===== config.mk =====
export PLATFORM = ihp-sg13g2
export DESIGN_NAME = serial_audio_receiver
export DESIGN_NICKNAME = d
export VERILOG_FILES = /design/src/rtl/serial_audio_receiver_pkg.sv /design/src/rtl/serial_input_sync.sv /design/src/rtl/serial_audio_receiver.sv
export SDC_FILE = /design/constraint.sdc
export NUM_CORES = 1
export LEC_CHECK = 0
export BUFFER_PORTS_ARGS = -buffer_cell sg13g2_buf_2
export CORE_MARGIN = 35
export CORE_UTILIZATION = 37
export CTS_BUF_LIST = sg13g2_buf_2
export CTS_CLUSTER_DIAMETER = 40
export DETAILED_ROUTE_END_ITERATION = 8
export GPL_ROUTABILITY_DRIVEN = 0
export MAX_ROUTING_LAYER = Metal4
export PLACE_DENSITY = 0.59
export SLEW_MARGIN = 20
export SYNTH_ARGS = -nofsm -noshare
export SYNTH_HDL_FRONTEND = slang
export SYNTH_SLANG_ARGS = --single-unit

===== constraint.sdc =====
create_clock -name clk256 -period 2.9 [get_ports clk256]
set_input_delay 0.435 -clock clk256 [delete_from_list [all_inputs] [get_ports clk256]]
set_output_delay 0.435 -clock clk256 [all_outputs]
set_load 0.1 [all_outputs]

===== src/rtl/serial_audio_receiver_pkg.sv =====
// Shared constants and state encoding for the serial audio receiver front end.
package serial_audio_receiver_pkg;

  // Sample width shared with serial_to_spdif_transmitter.
  localparam int unsigned AUDIO_DATA_WIDTH = 24;
  localparam int unsigned DEFAULT_MAX_BITS = 64;
  localparam int unsigned BIT_CNT_W        = 7;

  typedef enum logic {
    HUNT = 1'b0,
    RUN  = 1'b1
  } rx_state_e;

endpackage


===== src/rtl/serial_input_sync.sv =====
// Two-flop synchronizers for lrclk/sclk/sdin plus an sclk rising-edge detector
// running on the 256*fs master clock.
module serial_input_sync (
  input  logic i_clk,
  input  logic i_reset,
  input  logic i_lrclk,
  input  logic i_sclk,
  input  logic i_sdin,
  output logic o_sclk_rise,
  output logic o_lrclk_s,
  output logic o_sdin_s
);

  logic r_lrclk_s1;
  logic r_lrclk_s2;
  logic r_sclk_s1;
  logic r_sclk_s2;
  logic r_sclk_s3;
  logic r_sdin_s1;
  logic r_sdin_s2;

  always_ff @(posedge i_clk) begin
    if (i_reset) begin
      r_lrclk_s1 <= 1'b0;
      r_lrclk_s2 <= 1'b0;
      r_sclk_s1  <= 1'b0;
      r_sclk_s2  <= 1'b0;
      r_sclk_s3  <= 1'b0;
      r_sdin_s1  <= 1'b0;
      r_sdin_s2  <= 1'b0;
    end else begin
      r_lrclk_s1 <= i_lrclk;
      r_lrclk_s2 <= r_lrclk_s1;
      r_sclk_s1  <= i_sclk;
      r_sclk_s2  <= r_sclk_s1;
      r_sclk_s3  <= r_sclk_s2;
      r_sdin_s1  <= i_sdin;
      r_sdin_s2  <= r_sdin_s1;
    end
  end

  // s3 is one cycle older than s2, so the pair decodes a single-cycle rise.
  assign o_sclk_rise = r_sclk_s2 & ~r_sclk_s3;
  assign o_lrclk_s   = r_lrclk_s2;
  assign o_sdin_s    = r_sdin_s2;

endmodule


===== src/rtl/serial_audio_receiver.sv =====
// Deserializes left-justified or I2S audio words from oversampled pins into
// parallel samples with a valid strobe, channel tag and slot-overrun strobe.
module serial_audio_receiver
  import serial_audio_receiver_pkg::*;
#(
  parameter int unsigned DATA_WIDTH = AUDIO_DATA_WIDTH,
  parameter int unsigned MAX_BITS   = DEFAULT_MAX_BITS
) (
  input  logic                  clk256,
  input  logic                  reset,
  input  logic                  lrclk,
  input  logic                  sclk,
  input  logic                  sdin,
  input  logic                  is_i2s,
  input  logic                  lrclk_polarity,
  output logic [DATA_WIDTH-1:0] sample_data,
  output logic                  sample_left,
  output logic                  sample_valid,
  output logic                  frame_error
);

  rx_state_e             r_state;
  logic [BIT_CNT_W-1:0]  r_bit_cnt;
  logic [DATA_WIDTH-1:0] r_shift;
  logic [DATA_WIDTH-1:0] r_sample_data;
  logic                  r_lrclk_prev;
  logic                  r_sample_left;
  logic                  r_sample_valid;
  logic                  r_frame_error;

  logic                  w_sclk_rise;
  logic                  w_lrclk_s;
  logic                  w_sdin_s;
  logic                  w_boundary;
  logic [DATA_WIDTH-1:0] w_bit_mask;
  logic [DATA_WIDTH-1:0] w_shift_wr;
  logic [DATA_WIDTH-1:0] w_msb_word;

  serial_input_sync u_sync (
    .i_clk       (clk256),
    .i_reset     (reset),
    .i_lrclk     (lrclk),
    .i_sclk      (sclk),
    .i_sdin      (sdin),
    .o_sclk_rise (w_sclk_rise),
    .o_lrclk_s   (w_lrclk_s),
    .o_sdin_s    (w_sdin_s)
  );

  // Bits past DATA_WIDTH get an empty mask and are dropped.
  assign w_boundary = (w_lrclk_s != r_lrclk_prev);
  assign w_bit_mask = (32'(r_bit_cnt) < DATA_WIDTH)
                    ? (DATA_WIDTH'(1) << (DATA_WIDTH - 32'd1 - 32'(r_bit_cnt)))
                    : '0;
  assign w_shift_wr = w_sdin_s ? (r_shift | w_bit_mask) : r_shift;
  assign w_msb_word = {w_sdin_s, {(DATA_WIDTH-1){1'b0}}};

  always_ff @(posedge clk256) begin
    if (reset) begin
      r_state        <= HUNT;
      r_bit_cnt      <= '0;
      r_shift        <= '0;
      r_sample_data  <= '0;
      r_lrclk_prev   <= 1'b0;
      r_sample_left  <= 1'b0;
      r_sample_valid <= 1'b0;
      r_frame_error  <= 1'b0;
    end else begin
      r_sample_valid <= 1'b0;
      r_frame_error  <= 1'b0;
      if (w_sclk_rise) begin
        r_lrclk_prev <= w_lrclk_s;
        if (r_state == HUNT) begin
          if (w_boundary) begin
            r_state   <= RUN;
            r_shift   <= is_i2s ? '0 : w_msb_word;
            r_bit_cnt <= is_i2s ? '0 : BIT_CNT_W'(1);
          end
        end else if (w_boundary) begin
          // In I2S the boundary bit still belongs to the word being closed.
          r_sample_valid <= 1'b1;
          r_sample_left  <= (r_lrclk_prev == lrclk_polarity);
          r_sample_data  <= is_i2s ? w_shift_wr : r_shift;
          r_shift        <= is_i2s ? '0 : w_msb_word;
          r_bit_cnt      <= is_i2s ? '0 : BIT_CNT_W'(1);
        end else if (r_bit_cnt == BIT_CNT_W'(MAX_BITS)) begin
          r_frame_error <= 1'b1;
          r_state       <= HUNT;
          r_shift       <= '0;
          r_bit_cnt     <= '0;
        end else begin
          r_shift   <= w_shift_wr;
          r_bit_cnt <= r_bit_cnt + BIT_CNT_W'(1);
        end
      end
    end
  end

  assign sample_data  = r_sample_data;
  assign sample_left  = r_sample_left;
  assign sample_valid = r_sample_valid;
  assign frame_error  = r_frame_error;

endmodule


==> run metrics, run 1 <==
CTS tree=built; Max-slew headroom=84.2%; clk_skew=0.0108 ns; number of I/O port buffers=33; Initial Util=38.7%; routed wl Metal4=306 um; leakage dissipation=545 nW; GRT Util Overall=about 5.3%; Warnings, synthesis=1; setup tns final=0 ns; die area=38500 um^2; largest net degree at the start of global routing=17; fraction of layout cells with a size suffix above 1=16.6%; Area Growth Syn to Fin=14.9%; detailed placement HPWL=roughly 8800 um; Final Hold Viols=0; H-tree depth=4; Synth Register Bits=67; Mapped Area=5890 um^2; post-route ant nets=0; Final Slew Violations=0; GRT Residual Overflow=0; Die Height=just under 200 um; RSZ-0062 raised after global routing=no; largest family of logic cells by synthesized area=simple AND/OR/NAND/NOR gates; worst-margin pin slew=between 0.3 and 0.4 ns; vias in the first global route=2724; # setup viols final=0; site row count=32; Simple-Gate Fraction of Synth Area=approximately a quarter; CTS Hold Bufs=0; final hold slack=0.259 ns; WL Metal2=approximately 5500 um; Clk Latency, worst-skew pair=0.32 ns; Setup Buffers After CTS=0; unique cell type count in the Yosys netlist=35; Placement Setup Slack=1.24 ns; IO Pins=34; Multi-input gate area=2290 um^2; initial antenna violation count=0; post-route setup slack=1.23 ns; Startpoint Class=flop; Root Driver=buf_2; sequential fraction of the synthesis area=55.7%; Tapcell Cnt=0; Critical Path Fanout Max=8; DR WL Metal3=roughly 5100 um; drt via density=5.52; worst hold path type=in2reg; ratio of final minimum period to clock period=57.7%; post-synthesis instance total=339; core area=15200 um^2; NumNets Final=465; failing checks=fanout limit; DRT iter0 DRCs=115; TritonCTS Sinks=67; critical path data required time=approximately 3.1 ns; final wirelength=about 11000 um; Critical Path AT=between 1.5 and 2 ns; Vias=2588; # DRC=0; max-fanout violation count=1; status=complete, but fails checks; fill cell count=943; FF/Latch Area=around 3300 um^2; Syn Area/Cell=17.4 um^2; first-pass GRT wire length=17100 um; critical path type=reg2reg; ys flop type=dfrbpq_1; drt wl/cell=23.4 um; Max Cap Viol=0; Max Clk Rate=597 MHz; CP Capture Type=flop; pwr/cell area=241 nW/um^2; xor and xnor fraction of the mapped netlist area=0.986%; post-CTS sizing=0; VDD IR max=3.09 mV; fin crit period=1.67 ns; total CTS buffers=17; die width=around 200 um; post-synthesis compound-gate area fraction=12.3%; clock buffer depth=2; Clock transition at path regs=0.07 ns; Initial DRT Pass Iterations=4; mux cell area share after synthesis=0%; # diodes=0
path summary, 6_finish.rpt:
| check | start | to | slack (ns) | cells past startpoint |
|---|---|---|---|---|
| setup reg to reg | r_lrclk_prev | sample_data[0] | 1.23 | 7 |
| hold reg to reg | u_sync.r_lrclk_s1 | u_sync.o_lrclk_s | 0.26 | 1 |
| setup / recovery | r_lrclk_prev | sample_data[0] | 1.23 | 7 |
| hold / removal | sclk | u_sync.r_sclk_s1 | 0.26 | 2 |
metrics by stage:
step / std cells / total power, W / utilization (%) / cell area, um^2
6_report: 469 / 0.00163 / 44.5 / 6760
4_1_cts: 469 / 0.00164 / 44.5 / 6760
3_3_place_gp: 439 / 0.00131 / 43.0 / 6540
2_1_floorplan: 405 / 0.00131 / - / 6370
5_1_grt: 469 / 0.00168 / 44.5 / 6760
3_5_place_dp: 439 / 0.00131 / 43.0 / 6540
report_power, final:
group	internal, W	total [W]	switching, W
clock	0.000127	0.000340	0.000212
sequential	0.00125	0.00125	0.00000195
combinational	0.0000102	0.0000412	0.0000310
total	0.00138	0.00163	0.000245
final cells by class:
cell class              instances  area share (%)
inverters                       5           0.402
flip-flops and latches         67            48.5
clock inverters                13            1.05
repair buffers                 54            6.68
tie cells                      67            7.19
clock buffers                  17            2.28
multi-input cells             246            33.9
critical path, stage by stage (launching register included):
cell and delay [ns]:
dfrbpq_1 0.25, xnor2_1 0.27, nor2_2 0.17, nand2_1 0.25, buf_1 0.20, buf_1 0.17, nor3_1 0.18, nor2_1 0.07
cells in the final DEF, fill, tap and decap left out, types with 6 or more instances in the layout:
cell type,synthesis,final
dfrbpq_1,67,67
tiehi,1,67
nor2_1,54,54
buf_2,2,50
a21oi_1,42,42
nor3_1,30,30
o21ai_1,29,29
nor2_2,22,22
buf_1,11,21
inv_1,5,18
nand2_1,13,13
nor2b_1,10,10
nand2b_1,6,6
nand3_1,6,6
nand4_1,6,6
Yosys cell counts, types with 3 or more instances:
master    instances  area share, %
a21oi_1          42            6.5
buf_1            11            1.4
buf_4             3           0.74
dfrbpq_1         67             56
inv_1             5           0.46
nand2_1          13            1.6
nand2b_1          6           0.92
nand3_1           6           0.92
nand3b_1          3           0.65
nand4_1           6            1.1
nor2_1           54            6.7
nor2_2           22            4.1
nor2b_1          10            1.5
nor3_1           30            4.6
nor4_1            3           0.55
o21ai_1          29            4.5
or4_1             3           0.74
cells by family (layout without fill, tap and decap cells):
logic type / Yosys count / in the layout
compound gates: 77 / 77
xor+xnor: 4 / 4
buf+inv: 25 / 89
flops: 67 / 67
other cells: 1 / 67
simple gates: 165 / 165
layer usage:
metal	track usage, %	share of wire, %
Metal5	-	0
Metal4	0	2.8
Metal2	9.04	50
Metal3	6.57	47
(Power assumes the default switching activity.)
==> run 2: changes to the inputs <==
clock period = 1.58 ns   (was 2.9 ns; I/O delays follow)
==> run metrics, run 2 (synthesis results as in run 1) <==
most frequent CP cell=buf_1; Max Clk Rate=755 MHz (+26%); reg2reg end=sample_data[9]; Hold Crit Endpoint=u_sync.r_sclk_s1; Die Height=196 um (unchanged); Final Slew Violations=0 (unchanged); Placement Setup Slack=0.280 ns (-0.963 ns); flop-to-flop setup slack=0.26 ns (-0.97 ns); switching power=0.000478 W (+95%); Critical R2R Launch=r_lrclk_prev; final instance area=6870 um^2 (+1.6%); Int Pwr=0.00254 W (+84%); WP buf/inv=3 (+1); die area=38500 um^2 (unchanged); max-fanout violation count=1 (unchanged); post-CTS sizing=0 (unchanged); GRT Residual Overflow=0 (unchanged); # setup viols final=0 (unchanged); site row count=32 (unchanged); CTS Hold Bufs=0 (unchanged); post-route setup slack=0.255 ns (-0.970 ns); number of I/O port buffers=33 (unchanged); switching share of power=15.8% (+0.77 points); fraction of layout cells with a size suffix above 1=17.0% (+0.42 points); drt via density=5.58 (+1.1%); DRT iter0 DRCs=137 (+19%); final wirelength=11500 um (+4.9%); IO Pins=34 (unchanged); worst hold path type=in2reg; H-tree depth=4 (unchanged); Max Cap Viol=0 (unchanged); share of power burned in registers=75.8% (-0.8 points); initial antenna violation count=0 (unchanged); CP delay by family, top=buffers and inverters; CP Capture Type=flop; clock buffer depth=2 (unchanged); worst-margin pin slew=0.351 ns (-0.0446 ns); largest net degree at the start of global routing=17 (unchanged); Critical Path AT=1.53 ns (-0.35 ns); ratio of final minimum period to clock period=83.9% (+26 points); total CTS buffers=17 (unchanged); Tapcell Cnt=0 (unchanged); Initial Util=38.7% (unchanged); vias in the first global route=2793 (+2.5%); fill cell count=943 (unchanged); VDD IR max=9.10 mV (+190%); leakage dissipation=539 nW (-1.1%); Area Growth Syn to Fin=16.7%; Max-slew headroom=86.0% (+1.8 points); Comb power frac=2.7% (+0.2 points); Final Util=45.2% (+0.69 points); Initial DRT Pass Iterations=4 (unchanged); Root Driver=buf_2; Startpoint Class=flop; Hold Path Depth=2 (unchanged); Setup Buffers After CTS=0 (unchanged); drt wl/cell=24.0 um (+2.2%); Final Hold Viols=0 (unchanged); Clk Latency, worst-skew pair=0.33 ns (about the same); CTS tree=built; Clock power frac=21.5% (+0.6 points); CP cell instances=xnor2_1 -> buf_1 -> nor3_2 -> buf_2 -> buf_1 -> o21ai_1 -> nor2_1; Reg2Reg Depth=7 (unchanged); placed cell areas=6640 um^2 (+1.6%); clk_skew=0.0138 ns (+0.00299 ns); status=complete, but fails checks; Vias=2683 (+3.7%); failing checks=fanout limit; GRT Util Overall=5.62% (+0.31 points); RSZ-0062 raised after global routing=no; setup tns final=0 ns (unchanged); Critical Path Fanout Max=8 (unchanged); # diodes=0 (unchanged); first-pass GRT wire length=17900 um (+4.6%); TritonCTS Sinks=67 (unchanged); critical path data required time=1.78 ns (-1.33 ns); NumNets Final=477 (+2.6%); HP Start=sclk; post-route ant nets=0 (unchanged); # DRC=0 (unchanged); fin crit period=1.32 ns (-0.350 ns); Clock transition at path regs=0.07 ns (about the same); slowest stage cell, crit path=dfrbpq_1; pwr/cell area=439 nW/um^2 (+82%); core area=15200 um^2 (unchanged); die width=196 um (unchanged); critical path type=reg2reg; detailed placement HPWL=9080 um (+3.3%); Crit path largest cell delay=0.24 ns (-0.03 ns); commonest non-fill, non-tap cells in the layout=dfrbpq_1 (67), tiehi (67), nor2_1 (54), buf_2 (52), a21oi_1 (42)
[run 2: cell count changes in the layout (fill, tap and decap cells not counted)]
cell and delta:
buf_2 +2, buf_1 +8, buf_4 +2
[run 2: worst reg2reg max path, delay by kind of cell, from the launching register on]
family	cells	stage delay [ns]
xor gates and xnor gates	1	0.14
buffers and inverters	3	0.53
and+or+nand+nor	2	0.20
AOI/OAI and AO/OA	1	0.10
DFF	1	0.24
[run 2: final cells by class]
type,count,area [um^2],share of cell area [%]
inverter,5,27.2,0.396
multi-input combinational,246,2290,33.4
timing repair buffer,66,557,8.11
tie,67,486,7.08
clock buffer,17,154,2.25
sequential,67,3280,47.8
clock inverter,13,70.8,1.03
[run 2: through the flow]
stage,power [W],hold slack (ns),instances
floorplan,0.00240,0.246,405
global placement,0.00241,0.247,451
detailed placement,0.00241,0.251,451
CTS,0.00303,0.0299,481
global route,0.00312,0.00487,481
finish,0.00302,0.0584,481
[run 2: per-layer routing]
metal	GRT usage [%]	up-vias	wire length (um)
Metal2	9.57	1199	5810
Metal1	-	1424	-
Metal4	0.0557	0	350
Metal3	6.92	60	5360
Metal5	-	-	0
[run 2: power by group through the flow]
| stage | clock, W | sequential, W | combinational (W) |
|---|---|---|---|
| final | 0.000650 | 0.00229 | 0.0000805 |
| after global routing | 0.000746 | 0.00228 | 0.0000914 |
| after CTS | 0.000671 | 0.00229 | 0.0000782 |
| after detailed placement | 0 | 0.00233 | 0.0000779 |
| after global placement | 0 | 0.00233 | 0.0000776 |
| after floorplan | 0 | 0.00233 | 0.0000681 |
[run 2: worst max path at each step]
stage                             from        endpoint  cells after the start
after detailed placement  r_lrclk_prev  sample_data[9]                      7
final                     r_lrclk_prev  sample_data[9]                      7
after CTS                 r_lrclk_prev  sample_data[9]                      7
after global routing      r_lrclk_prev  sample_data[9]                      7
after global placement    r_lrclk_prev  sample_data[9]                      7
after floorplan           r_bit_cnt[3]     r_shift[20]                      8
